**src/rtl/acc_pkg.sv**
```systemverilog
// Shared types and the saturating-add helper for the product frame accumulators.
package acc_pkg;

  typedef enum logic {ACCUM, HOLD} acc_state_t;

  localparam int SAT_MAX_W = 32;

  // Returns {ovf, sum}. The sum is clamped to 2^w-1 whenever the true sum needs more than w bits.
  function automatic logic [SAT_MAX_W:0] sat_add(input logic [SAT_MAX_W-1:0] a,
                                                 input logic [SAT_MAX_W-1:0] b,
                                                 input int unsigned w);
    logic [SAT_MAX_W:0]   full;
    logic [SAT_MAX_W-1:0] lim;
    full = {1'b0, a} + {1'b0, b};
    lim  = SAT_MAX_W'((33'(1) << w) - 33'(1));
    if ((full >> w) != '0) return {1'b1, lim};
    else                   return {1'b0, full[SAT_MAX_W-1:0]};
  endfunction

endpackage

```
**src/rtl/sat_adder_u.sv**
```systemverilog
// W-bit unsigned saturating adder, purely combinational.
module sat_adder_u
  import acc_pkg::*;
#(
  parameter int W = 16
) (
  input  logic [W-1:0] a,
  input  logic [W-1:0] b,
  output logic [W-1:0] sum,
  output logic         ovf
);

  logic [SAT_MAX_W:0] res;

  assign res = sat_add(SAT_MAX_W'(a), SAT_MAX_W'(b), W);
  assign sum = res[W-1:0];
  // Bits above W are always zero; folding them in keeps every result bit consumed.
  assign ovf = res[SAT_MAX_W] | (|(res[SAT_MAX_W-1:0] >> W));

endmodule

```
**src/rtl/prod_frame_acc.sv**
```systemverilog
// Per-frame saturating sum of unsigned multiplier products, one registered result per frame.
module prod_frame_acc
  import acc_pkg::*;
#(
  parameter  int PROD_W  = 8,
  parameter  int ACC_W   = 16,
  parameter  int MAX_LEN = 64,
  localparam int CNT_W   = $clog2(MAX_LEN + 1)
) (
  input  logic              clk,
  input  logic              rst_n,
  input  logic              in_valid,
  output logic              in_ready,
  input  logic [PROD_W-1:0] in_prod,
  input  logic              in_last,
  output logic              out_valid,
  input  logic              out_ready,
  output logic [ACC_W-1:0]  out_sum,
  output logic [CNT_W-1:0]  out_cnt,
  output logic              out_ovf,
  output logic              out_trunc
);

  acc_state_t       state;
  logic [ACC_W-1:0] acc;
  logic [ACC_W-1:0] add_sum;
  logic [CNT_W-1:0] cnt;
  logic [CNT_W-1:0] cnt_next;
  logic             ovf;
  logic             add_ovf;
  logic             ovf_next;
  logic             accept;
  logic             close;

  // Handshake flags come straight from the state flop, so neither depends on an input.
  assign in_ready  = (state == ACCUM);
  assign out_valid = (state == HOLD);

  // Once saturated, acc is all-ones and any further add clamps again, so saturation is sticky.
  sat_adder_u #(.W(ACC_W)) u_add (
    .a   (acc),
    .b   (ACC_W'(in_prod)),
    .sum (add_sum),
    .ovf (add_ovf)
  );

  assign accept   = in_valid & in_ready;
  assign cnt_next = cnt + CNT_W'(1);
  assign ovf_next = ovf | add_ovf;
  assign close    = accept & (in_last | (cnt_next == CNT_W'(MAX_LEN)));

  // Accumulate stage -> result register stage
  always_ff @(posedge clk or negedge rst_n) begin
    if (!rst_n) begin
      state     <= ACCUM;
      acc       <= '0;
      cnt       <= '0;
      ovf       <= 1'b0;
      out_sum   <= '0;
      out_cnt   <= '0;
      out_ovf   <= 1'b0;
      out_trunc <= 1'b0;
    end else begin
      case (state)
        ACCUM: begin
          if (close) begin
            out_sum   <= add_sum;
            out_cnt   <= cnt_next;
            out_ovf   <= ovf_next;
            out_trunc <= ~in_last;
            acc       <= '0;
            cnt       <= '0;
            ovf       <= 1'b0;
            state     <= HOLD;
          end else if (accept) begin
            acc <= add_sum;
            cnt <= cnt_next;
            ovf <= ovf_next;
          end
        end
        HOLD: begin
          if (out_ready) state <= ACCUM;
        end
        default: state <= ACCUM;
      endcase
    end
  end

endmodule

```
**config.mk**
```make
export PLATFORM = ihp-sg13g2
export DESIGN_NAME = prod_frame_acc
export DESIGN_NICKNAME = d
export VERILOG_FILES = /design/src/rtl/acc_pkg.sv /design/src/rtl/sat_adder_u.sv /design/src/rtl/prod_frame_acc.sv
export SDC_FILE = /design/constraint.sdc
export NUM_CORES = 1
export LEC_CHECK = 0
export BUFFER_PORTS_ARGS = -buffer_cell sg13g2_buf_2
export CORE_MARGIN = 20
export CORE_UTILIZATION = 34
export CTS_BUF_LIST = sg13g2_buf_2
export CTS_CLUSTER_DIAMETER = 100
export DETAILED_ROUTE_END_ITERATION = 10
export GPL_ROUTABILITY_DRIVEN = 0
export GPL_TIMING_DRIVEN = 0
export PLACE_DENSITY = 0.51
export SLEW_MARGIN = 15
export SYNTH_ARGS = -nofsm -noshare
export SYNTH_HDL_FRONTEND = slang
export SYNTH_HIERARCHICAL = 1
export SYNTH_SLANG_ARGS = --single-unit
```
**constraint.sdc**
```tcl
create_clock -name clk -period 4.05 [get_ports clk]
set_input_delay 1.215 -clock clk [delete_from_list [all_inputs] [get_ports clk]]
set_output_delay 1.215 -clock clk [all_outputs]
set_load 0.02 [all_outputs]
```
**ihp-sg13g2_excerpts/config.mk**
```make
# Excerpt of ihp-sg13g2/config.mk
# A value set with ?= is a default, which the design's own settings replace.
export DONT_USE_CELLS += \
sg13g2_lgcp_1 \
sg13g2_sighold \
sg13g2_slgcp_1 \
sg13g2_dfrbp_2
export MIN_ROUTING_LAYER    ?= Metal2
export MAX_ROUTING_LAYER    ?= Metal5
```
**ihp-sg13g2_excerpts/tech.lef**
```lef
# Excerpt of ihp-sg13g2/lef/sg13g2_tech.lef
LAYER Metal2
  TYPE ROUTING ;
  DIRECTION VERTICAL ;
  PITCH 0.48 ;
  WIDTH 0.20 ;
END Metal2
LAYER Metal3
  TYPE ROUTING ;
  DIRECTION HORIZONTAL ;
  PITCH 0.42 ;
  WIDTH 0.20 ;
END Metal3
LAYER Metal4
  TYPE ROUTING ;
  DIRECTION VERTICAL ;
  PITCH 0.48 ;
  WIDTH 0.20 ;
END Metal4
LAYER Metal5
  TYPE ROUTING ;
  DIRECTION HORIZONTAL ;
  PITCH 0.42 ;
  WIDTH 0.20 ;
END Metal5
# Excerpt of ihp-sg13g2/lef/sg13g2_stdcell.lef
SITE CoreSite
  CLASS CORE ;
  SIZE 0.48 BY 3.78 ;
END CoreSite
```
**ihp-sg13g2_excerpts/setRC.tcl**
```tcl
# Excerpt of ihp-sg13g2/setRC.tcl
# kohm/um and pF/um, for estimates until the routed wires are extracted.
set_layer_rc -layer Metal2 -resistance 2.53519E-03 -capacitance 1.69121E-04
set_layer_rc -layer Metal3 -resistance 1.54329E-03 -capacitance 1.82832E-04
set_layer_rc -layer Metal4 -resistance 6.31424E-04 -capacitance 1.66454E-04
set_layer_rc -layer Metal5 -resistance 6.84051E-04 -capacitance 8.57431E-05
set_wire_rc -signal -resistance 2.07259E-03 -capacitance 1.73072E-04
set_wire_rc -clock -resistance 2.48603E-03 -capacitance 1.44812E-04
```
**ihp-sg13g2_excerpts/cells.lib**
```liberty
/* Excerpt of the cell library that the flow read, with its values unchanged. Cells: for some kinds
   of gate, the type with the most instances after synthesis. It also covers part of the worst setup
   path after synthesis. Some of that path's arcs have their delay table, with only the index points
   near the path's slews and loads. Where several tables fit an arc's edges, the slowest sets its
   delay; tables that set no delay on this path are left out. Further tables are examples, with
   their first few index points only. Other cells, attributes and tables are omitted. */
/* ihp-sg13g2/lib/sg13g2_stdcell_typ_1p20V_25C.lib */
library (sg13g2_stdcell_typ_1p20V_25C) {
  delay_model : table_lookup;
  capacitive_load_unit (1,pf);
  leakage_power_unit : "1pW";
  time_unit : "1ns";
  voltage_unit : "1V";
  input_threshold_pct_fall : 50;
  input_threshold_pct_rise : 50;
  nom_temperature : 25;
  nom_voltage : 1.2;
  output_threshold_pct_fall : 50;
  output_threshold_pct_rise : 50;
  slew_lower_threshold_pct_fall : 20;
  slew_lower_threshold_pct_rise : 20;
  slew_upper_threshold_pct_fall : 80;
  slew_upper_threshold_pct_rise : 80;
  operating_conditions (sg13g2_stdcell_typ_1p20V_25C) {
    process : 1;
    temperature : 25;
    voltage : 1.2;
  }
  power_lut_template (POWER_7x7ds1) {
    variable_1 : input_transition_time;
    variable_2 : total_output_net_capacitance;
  }
  lu_table_template (TIMING_DELAY_7x7ds1) {
    variable_1 : input_net_transition;
    variable_2 : total_output_net_capacitance;
  }
  power_lut_template (passive_POWER_7x1ds1) {
    variable_1 : input_transition_time;
  }
  cell (sg13g2_a21oi_1) {
    area : 9.072;
    cell_leakage_power : 114.477;
    pin (Y) {
      direction : "output";
      function : "!((A1*A2)+B1)";
    }
    pin (A1) {
      direction : "input";
      capacitance : 0.00301392;
      rise_capacitance : 0.00298592;
      fall_capacitance : 0.00304192;
    }
    pin (A2) {
      direction : "input";
      capacitance : 0.00304949;
      rise_capacitance : 0.00309582;
      fall_capacitance : 0.00300316;
    }
    pin (B1) {
      direction : "input";
      capacitance : 0.00287829;
      rise_capacitance : 0.0029488;
      fall_capacitance : 0.00280779;
    }
  }
  cell (sg13g2_a22oi_1) {
    area : 10.8486;
    pin (Y) {
      direction : "output";
      function : "!((A1*A2)+(B1*B2))";
      timing () {
        related_pin : "B1";
        timing_sense : negative_unate;
        timing_type : combinational;
        when : "(A1 * !A2)";
        cell_fall (TIMING_DELAY_7x7ds1) {
          index_1 ("0.0186, 0.0966");
          index_2 ("0.001, 0.0234, 0.039");
          values ( \
            "0.0392895, 0.132523, 0.196442", \
            "0.0650739, 0.169775, 0.234439" \
          );
        }
      }
    }
    pin (A1) {
      direction : "input";
      capacitance : 0.00310361;
      rise_capacitance : 0.00308057;
      fall_capacitance : 0.00312665;
    }
    pin (A2) {
      direction : "input";
      capacitance : 0.00309569;
      rise_capacitance : 0.00314706;
      fall_capacitance : 0.00304433;
    }
    pin (B1) {
      direction : "input";
      capacitance : 0.00303787;
      rise_capacitance : 0.00317505;
      fall_capacitance : 0.0029007;
    }
    pin (B2) {
      direction : "input";
      capacitance : 0.00301539;
      rise_capacitance : 0.00307879;
      fall_capacitance : 0.002952;
    }
  }
  cell (sg13g2_and2_1) {
    area : 9.072;
    pin (X) {
      direction : "output";
      function : "(A*B)";
      timing () {
        related_pin : "A";
        timing_sense : positive_unate;
        timing_type : combinational;
        cell_rise (TIMING_DELAY_7x7ds1) {
          index_1 ("0.0186, 0.0966");
          index_2 ("0.001, 0.0234");
          values ( \
            "0.0662975, 0.135082", \
            "0.0984872, 0.168245" \
          );
        }
      }
    }
    pin (A) {
      direction : "input";
      capacitance : 0.00254256;
      rise_capacitance : 0.00254437;
      fall_capacitance : 0.00254074;
    }
    pin (B) {
      direction : "input";
      capacitance : 0.00253612;
      rise_capacitance : 0.0025895;
      fall_capacitance : 0.00248274;
    }
  }
  cell (sg13g2_buf_16) {
    area : 45.36;
    pin (X) {
      direction : "output";
      function : "A";
      timing () {
        related_pin : "A";
        timing_sense : positive_unate;
        timing_type : combinational;
        cell_rise (TIMING_DELAY_7x7ds1) {
          index_1 ("0.0186, 0.0966, 0.174");
          index_2 ("0.001, 0.3744");
          values ( \
            "0.0559696, 0.129942", \
            "0.09361, 0.168776", \
            "0.118026, 0.195208" \
          );
        }
      }
    }
    pin (A) {
      direction : "input";
      capacitance : 0.0170499;
      rise_capacitance : 0.0173358;
      fall_capacitance : 0.016764;
    }
  }
  cell (sg13g2_dfrbpq_1) {
    area : 48.9888;
    cell_leakage_power : 510.516;
    pin (Q) {
      direction : "output";
      function : "IQ";
    }
    pin (CLK) {
      direction : "input";
      capacitance : 0.00276968;
      rise_capacitance : 0.00296935;
      fall_capacitance : 0.00253673;
      internal_power () {
        rise_power (passive_POWER_7x1ds1) {
          index_1 ("0.0186, 0.0966");
          values ( \
            "0.0110468, 0.0106605" \
          );
        }
      }
    }
    pin (D) {
      direction : "input";
      capacitance : 0.00141962;
      rise_capacitance : 0.00140953;
      fall_capacitance : 0.00142972;
    }
    pin (RESET_B) {
      direction : "input";
      capacitance : 0.00508666;
      rise_capacitance : 0.00509659;
      fall_capacitance : 0.00507838;
    }
    ff (IQ,IQN) {
      clear : "RESET_B'";
      clocked_on : "CLK";
      next_state : "D";
    }
  }
  cell (sg13g2_nand2_1) {
    area : 7.2576;
    cell_leakage_power : 81.2456;
    pin (Y) {
      direction : "output";
      function : "!(A*B)";
      internal_power () {
        related_pin : "B";
        rise_power (POWER_7x7ds1) {
          index_1 ("0.0186, 0.0966");
          index_2 ("0.001, 0.0234, 0.039");
          values ( \
            "0.00191815, 0.00206323, 0.00203896", \
            "0.00176814, 0.00192937, 0.00193448" \
          );
        }
      }
    }
    pin (A) {
      direction : "input";
      capacitance : 0.00288593;
      rise_capacitance : 0.00292764;
      fall_capacitance : 0.00284422;
    }
    pin (B) {
      direction : "input";
      capacitance : 0.00297812;
      rise_capacitance : 0.00309603;
      fall_capacitance : 0.0028602;
    }
  }
  cell (sg13g2_nor3_1) {
    area : 9.072;
    pin (Y) {
      direction : "output";
      function : "!(A+B+C)";
      timing () {
        related_pin : "B";
        timing_sense : negative_unate;
        timing_type : combinational;
        cell_rise (TIMING_DELAY_7x7ds1) {
          index_1 ("0.0186, 0.0966");
          index_2 ("0.001, 0.0234");
          values ( \
            "0.0713288, 0.270165", \
            "0.0964829, 0.298894" \
          );
        }
      }
    }
    pin (A) {
      direction : "input";
      capacitance : 0.00301098;
      rise_capacitance : 0.00297013;
      fall_capacitance : 0.00305182;
    }
    pin (B) {
      direction : "input";
      capacitance : 0.00302226;
      rise_capacitance : 0.00301265;
      fall_capacitance : 0.00303188;
    }
    pin (C) {
      direction : "input";
      capacitance : 0.00289876;
      rise_capacitance : 0.00297618;
      fall_capacitance : 0.00282134;
    }
  }
  cell (sg13g2_o21ai_1) {
    area : 9.072;
    cell_leakage_power : 126.64;
    pin (Y) {
      direction : "output";
      function : "!((A1+A2)*B1)";
    }
    pin (A1) {
      direction : "input";
      capacitance : 0.00337155;
      rise_capacitance : 0.00346418;
      fall_capacitance : 0.00327892;
    }
    pin (A2) {
      direction : "input";
      capacitance : 0.0033406;
      rise_capacitance : 0.00352754;
      fall_capacitance : 0.00315366;
    }
    pin (B1) {
      direction : "input";
      capacitance : 0.00320963;
      rise_capacitance : 0.00329962;
      fall_capacitance : 0.00311964;
    }
  }
  cell (sg13g2_or3_1) {
    area : 12.7008;
    pin (X) {
      direction : "output";
      function : "(A+B+C)";
      timing () {
        related_pin : "A";
        timing_sense : positive_unate;
        timing_type : combinational;
        cell_rise (TIMING_DELAY_7x7ds1) {
          index_1 ("0.0966, 0.174");
          index_2 ("0.001, 0.0234, 0.039");
          values ( \
            "0.105442, 0.173477, 0.217147", \
            "0.133239, 0.202366, 0.245998" \
          );
        }
      }
    }
    pin (A) {
      direction : "input";
      capacitance : 0.00259423;
      rise_capacitance : 0.00260481;
      fall_capacitance : 0.00258366;
    }
    pin (B) {
      direction : "input";
      capacitance : 0.00252763;
      rise_capacitance : 0.00256438;
      fall_capacitance : 0.00249088;
    }
    pin (C) {
      direction : "input";
      capacitance : 0.00240308;
      rise_capacitance : 0.00249939;
      fall_capacitance : 0.00230678;
    }
  }
}
```
Word level (Yosys, flattened, before mapping)
Index checks and enable logic that the tools add are counted.
Widths: inputs -> output; s select.
{"block": "op_classes", "add_sub_neg": 2, "n_eq_ne": 1, "n_mux": 10, "n_bitwise": 7, "reduce_logical": 5}
{"op": "$mux 33", "n": 1}
{"op": "$reduce_bool 33->1", "n": 1}
{"op": "$mux 16", "n": 2}
{"op": "$add 16x8->17", "n": 1}
{"op": "$reduce_or 16->1", "n": 1}
{"op": "$mux 7", "n": 2}
{"op": "$add 7x1->7 const B", "n": 1}
{"op": "$eq 7x7->1 const B", "n": 1}
{"op": "$mux 1", "n": 4}
{"op": "$reduce_and 2->1", "n": 2}
{"op": "$or 1x1->1", "n": 3}
{"op": "$and 1x1->1", "n": 2}
{"op": "$not 1->1", "n": 2}
{"op": "$pmux 1 s2", "n": 1}
{"op": "$reduce_bool 2->1", "n": 1}
{"block": "word_totals", "register_bits": 50, "out_inout_bits": 27, "word_cells": 33}

Depth between registers and ports, before layout
{"block": "depth", "ltp_word": 8, "mapped_depth": 12, "depth_no_buf": 10}

Hierarchy
Netlist, hierarchy kept.
{"module": "prod_frame_acc", "instances": 1, "cells_each": 197, "area_per_inst_um2": 3899.0, "seq_area_each_um2": 2449.4}
{"module": "sat_adder_u", "instances": 1, "cells_each": 155, "area_per_inst_um2": 1569.3, "seq_area_each_um2": 0.0}

Worst setup path after synthesis
Ideal clock, no wire load.
{"block": "synth_timing", "path_kind": "input port to flip-flop", "start": "in in_prod[3]", "end": "reg out_ovf", "arrival_time_ps": 2644, "required_ps": 3917, "path_slack_ps": 1273, "path_stages": 12, "n_path_buf": 2, "cell_sequence": "a22oi_1 -> and2_1 -> a22oi_1 -> a221oi_1 -> o21ai_1 -> a221oi_1 -> or3_1 -> buf_4 -> buf_16 -> inv_2 -> nor3_1 -> a22oi_1"}
{"block": "synth_via", "elab_chain_len": 6}
{"item": "from (decl)", "line": "prod_frame_acc.sv:14", "rtl": "input logic [PROD_W-1:0] in_prod,"}
{"item": "$add 16x8->17 *", "line": "acc_pkg.sv:14", "rtl": "full = {1'b0, a} + {1'b0, b};"}
{"item": "$reduce_bool 33->1", "line": "acc_pkg.sv:16", "rtl": "if ((full >> w) != '0) return {1'b1, lim};"}
{"item": "$mux 33 *", "line": "acc_pkg.sv:16"}
{"item": "$reduce_or 16->1", "line": "sat_adder_u.sv:18", "rtl": "assign ovf = res[SAT_MAX_W] | (|(res[SAT_MAX_W-1:0] >> W));"}
{"item": "$or 1x1->1 *", "line": "sat_adder_u.sv:18"}
{"item": "named net add_ovf", "line": "prod_frame_acc.sv:30", "rtl": "logic add_ovf;"}
{"item": "$or 1x1->1 *", "line": "prod_frame_acc.sv:49", "rtl": "assign ovf_next = ovf | add_ovf;"}
{"item": "to (signal assigned)", "line": "prod_frame_acc.sv:69", "rtl": "out_ovf <= ovf_next;"}
{"item": "to (decl)", "line": "prod_frame_acc.sv:20", "rtl": "output logic out_ovf,"}
The timed path passes the listed nets; every way through them passes the cells marked *.
A chain may end at the register's enable or synchronous reset.

Worst setup path after layout
Same ends and word-level chain as after synthesis.

Use of the excerpt's cells after synthesis
{"cell_type": "nand2_1", "n": 60, "total_area_um2": 435.5}
{"cell_type": "dfrbpq_1", "n": 50, "total_area_um2": 2449.4}
{"cell_type": "o21ai_1", "n": 46, "total_area_um2": 417.3}
{"cell_type": "a21oi_1", "n": 20, "total_area_um2": 181.4}
{"cell_type": "nor3_1", "n": 15, "total_area_um2": 136.1}
{"cell_type": "a22oi_1", "n": 9, "total_area_um2": 97.6}
{"cell_type": "or3_1", "n": 3, "total_area_um2": 38.1}
{"cell_type": "and2_1", "n": 3, "total_area_um2": 27.2}
{"cell_type": "buf_16", "n": 1, "total_area_um2": 45.4}
{"cell_type": "types not in the excerpt (22)", "n": 145, "total_area_um2": 1640.2}
{"cell_type": "total", "n": 352, "total_area_um2": 5468.3}

Cell delays on the worst setup path before layout
Ideal clock, no wire load.
{"block": "synth_path_start", "path_kind": "input port to flip-flop", "port_arrival_ns": 1.2150}
{"cell_type": "a22oi_1", "arc": "A2 -> Y", "edges": "fall -> rise", "in_slew_ns": 0.0000, "output_load_pF": 0.0025, "cell_delay_ns": 0.0632, "t_out_ns": 1.2782}
{"cell_type": "and2_1", "arc": "A -> X", "edges": "rise -> rise", "in_slew_ns": 0.0703, "output_load_pF": 0.0032, "cell_delay_ns": 0.0943, "t_out_ns": 1.3725}
{"cell_type": "a22oi_1", "arc": "A2 -> Y", "edges": "rise -> fall", "in_slew_ns": 0.0287, "output_load_pF": 0.0208, "cell_delay_ns": 0.1369, "t_out_ns": 1.5094}
{"cell_type": "a221oi_1", "arc": "B1 -> Y", "edges": "fall -> rise", "in_slew_ns": 0.1433, "output_load_pF": 0.0155, "cell_delay_ns": 0.2685, "t_out_ns": 1.7779}
{"cell_type": "o21ai_1", "arc": "A1 -> Y", "edges": "rise -> fall", "in_slew_ns": 0.2600, "output_load_pF": 0.0216, "cell_delay_ns": 0.2227, "t_out_ns": 2.0005}
{"cell_type": "a221oi_1", "arc": "B1 -> Y", "edges": "fall -> rise", "in_slew_ns": 0.1682, "output_load_pF": 0.0026, "cell_delay_ns": 0.1552, "t_out_ns": 2.1557}
{"cell_type": "or3_1", "arc": "A -> X", "edges": "rise -> rise", "in_slew_ns": 0.1032, "output_load_pF": 0.0039, "cell_delay_ns": 0.1165, "t_out_ns": 2.2722}
{"cell_type": "buf_4", "arc": "A -> X", "edges": "rise -> rise", "in_slew_ns": 0.0305, "output_load_pF": 0.0368, "cell_delay_ns": 0.1065, "t_out_ns": 2.3787}
{"cell_type": "buf_16", "arc": "A -> X", "edges": "rise -> rise", "in_slew_ns": 0.0534, "output_load_pF": 0.0569, "cell_delay_ns": 0.0839, "t_out_ns": 2.4626}
{"cell_type": "inv_2", "arc": "A -> Y", "edges": "rise -> fall", "in_slew_ns": 0.0295, "output_load_pF": 0.0061, "cell_delay_ns": 0.0261, "t_out_ns": 2.4888}
{"cell_type": "nor3_1", "arc": "B -> Y", "edges": "fall -> rise", "in_slew_ns": 0.0175, "output_load_pF": 0.0032, "cell_delay_ns": 0.0903, "t_out_ns": 2.5790}
{"cell_type": "a22oi_1", "arc": "B1 -> Y", "edges": "rise -> fall", "in_slew_ns": 0.0905, "output_load_pF": 0.0014, "cell_delay_ns": 0.0650, "t_out_ns": 2.6441}
{"block": "synth_path_end", "arrival_time_ns": 2.6441, "required_ns": 3.9174, "path_slack_ns": 1.2733}

==> summary.md <==
| Metric | Value |
|---|---|
| Die ar. | 27800 sq um |
| Fin. Hold Viols | 0 |
| Hold Startpoint | cnt[6] |
| PwrDens | 297 nW/um^2 |
| FP Rows | 32 |
| Hold WC Path Type | flop to flop |
| Finish-stage setup viols | 0 |
| CTS Sinks | 50 |
| Clock Latency Late Sink | 270 ps |
| WP data arrival | 3490 ps |
| RSZ-0062 raised after global routing | false |
| Maximum fanout along the worst path | 8 |
| Worst R2R Setup Slack | 1460 ps |
| Total iterations of the first detailed-routing run | 4 |
| Reg2reg end | out_ovf |
| Setup Buffers After CTS | 0 |
| Achievable Freq | 299 MHz |
| Syn avg cell area | 15.5 sq um |
| Worst Hold End | cnt[6] |
| Post-DP HPWL | 8620 um |
| Cells on Worst Hold Path | 1 |
| CP endpoint kind | flop |
| First-pass GRT wire length | 17500 um |
| Worst hold margin | 305 ps |
| Post-CTS Hold Buffers | 0 |
| Total power | 1.88 mW |
| Maximum root-to-sink buffer count | 2 |
| CP startpoint kind | input port |
| Initial Util | 35.8% |
| Worst-Margin Slew | 446 ps |
| Number of synthesis warnings | 4 |
| Setup ws final | 708 ps |
| Antenna violations before repair | 0 |
| CTS buffer count | 9 |
| Detailed Route Iter0 Violations | 143 |
| Core Region | 15300 sq um |
| Seq cells post-synth | 50 |
| Via/cell ratio | 5.77 |
| Tmin final | 3340 ps |
| Max-Cap Viols | 0 |
| Final WL | 11000 um |
| Placed inst area | 6210 sq um |
| Antenna-violating nets left | 0 |
| Final net count | 468 |
| PostCTS Resize Cnt | 0 |
| Status | completed |
| Max VDD drop | 4590 uV |
| Setup Skew | 17.4 ps |
| Tap cells | 0 |
| Synth Cell Area | 5470 sq um |
| Placed insts | 444 |
| Overall routing resource usage | 5.47% |
| R2R depth | 13 |
| Final std cells w/o fill | 459 |
| Die width | 167 um |
| Relative slew slack | 82.2% |
| Antenna fix cells | 0 |
| Share of layout cells above drive strength 1 | 13.7% |
| Total vias in the final route | 2647 |
| CTS tree | built |
| H-Tree Depth | 3 |
| DRC errors left | 0 |
| Cells after Synth | 352 |
| Max-fanout violation count | 0 |
| Fin crit share | 82.5% |
| Count of pins over their slew limit | 0 |
| I/O pins | 40 |
| Area Growth Syn to Fin | 15.6% |
| Seq/Total Area, Yosys | 44.8% |
| Pre-CTS worst setup slack | 413 ps |
| Largest net degree at the start of global routing | 9 |
| Root Buffer | buf_2 |
| Utilization after layout | 41.4% |
| Vias in the first global route | 2808 |
| Worst EP required | 4200 ps |
| FF-to-FF Start | acc[2] |
| Leakage | 581 nW |
| Drt wl/cell | 24.0 um |
| Synth unique cells | 31 |
| Critical path class | input port to flop |
| Worst setup path startpoint | in_prod[3] |
| Grt ovf | 0 |
| Final std cell area, no fill | 6320 sq um |
| Clock Pin Slew Worst Setup and Hold Paths | 80 ps |
| Die H | 167 um |
| IO Port Bufs | 38 |
| Total Neg Setup Slack | 0 ps |
-- logic make-up (layout without fill, tap and decap cells) --
family	after synthesis	after routing	share of synthesized area, %
muxes	18	18	5.97
and+or+nand+nor	149	149	23.7
xor gates and xnor gates	21	21	5.57
AOI/OAI and AO/OA	87	87	15.6
buffers and inverters	26	100	4.21
DFF	50	50	44.8
other	1	34	0.133
-- cell usage in the layout, fill, tap and decap left out --
cell,synthesis,final
nand2_2,10,10
buf_16,1,1
dfrbpq_1,50,50
a21oi_1,20,20
nor2b_1,7,7
nor2_1,11,11
nand3_1,8,8
nand2b_1,8,8
inv_2,1,1
a22oi_1,9,9
nor3_1,15,15
nor4_1,2,2
nand4_1,5,5
a21o_1,9,9
buf_4,3,3
or2_1,10,10
and4_1,3,3
a221oi_1,3,3
xor2_1,6,6
buf_2,1,48
xnor2_1,15,15
nand2_1,60,60
or3_1,3,3
buf_1,9,30
and2_1,3,3
o21ai_1,46,46
inv_1,11,17
nand3b_1,2,2
mux2_1,18,18
tielo,1,34
and3_1,2,2
-- critical path: stages --
cell      delay [ps]
buf_2             80
a22oi_1           90
and2_1           100
a22oi_1          190
a221oi_1         350
o21ai_1          340
a221oi_1         190
or3_1            130
buf_4            130
buf_16            90
buf_1            260
inv_2             70
nor3_1           160
a22oi_1           80
-- synth_stat cells, drive strengths merged --
library cell	instances	area, sq um
a22oi	9	97.6
buf	14	163
a221oi	3	43.5
nand4	5	54.4
dfrbpq	50	2450
and3	2	25.4
o21ai	46	417
nand3	8	72.6
and2	3	27.2
nor2b	7	63.5
nand2	70	544
inv	12	67.1
a21o	9	114
tielo	1	7.26
a21oi	20	181
mux2	18	327
nor3	15	136
xnor2	15	218
or2	10	90.7
nand2b	8	72.6
nor4	2	21.8
nand3b	2	25.4
and4	3	43.5
xor2	6	87.1
nor2	11	79.8
or3	3	38.1
-- sequential cells by signal, indices dropped and copies added (netlist names) --
name / cells
out_ovf: 1
out_trunc: 1
out_sum: 16
ovf: 1
out_cnt: 7
out_valid: 1
cnt: 7
acc: 16
-- layout make-up --
class                      count  area, sq um
buffer                        14          163
tie                           34          247
sequential                    50         2450
timing repair buffer          59          497
fill                         982         8950
clock buffer                   9         81.6
multi-input combinational    275         2780
clock inverter                 6         32.7
inverter                      12         67.1
-- per-layer routing --
metal,routed length [um],GRT usage [%],vias up
Metal1,-,-,1433
Metal2,5850,13.0,1193
Metal3,5090,9.25,21
Metal4,61,0,0
Metal5,0,0,-
-- how the worst max path moves through the flow --
stage          cells after the start      end  slack, ps
2_1_floorplan                     12  out_ovf       1270
5_1_grt                           14  out_ovf        530
3_3_place_gp                      13  out_ovf        700
6_report                          14  out_ovf        710
3_5_place_dp                      14  out_ovf        410
4_1_cts                           14  out_ovf        720
-- where the power goes --
part / total [mW] / switching [mW] / internal (mW)
logic: 0.691 / 0.381 / 0.310
clock network: 0.164 / 0.114 / 0.0489
registers: 1.02 / 0.0999 / 0.920
Power figures use the tool's default switching activity.
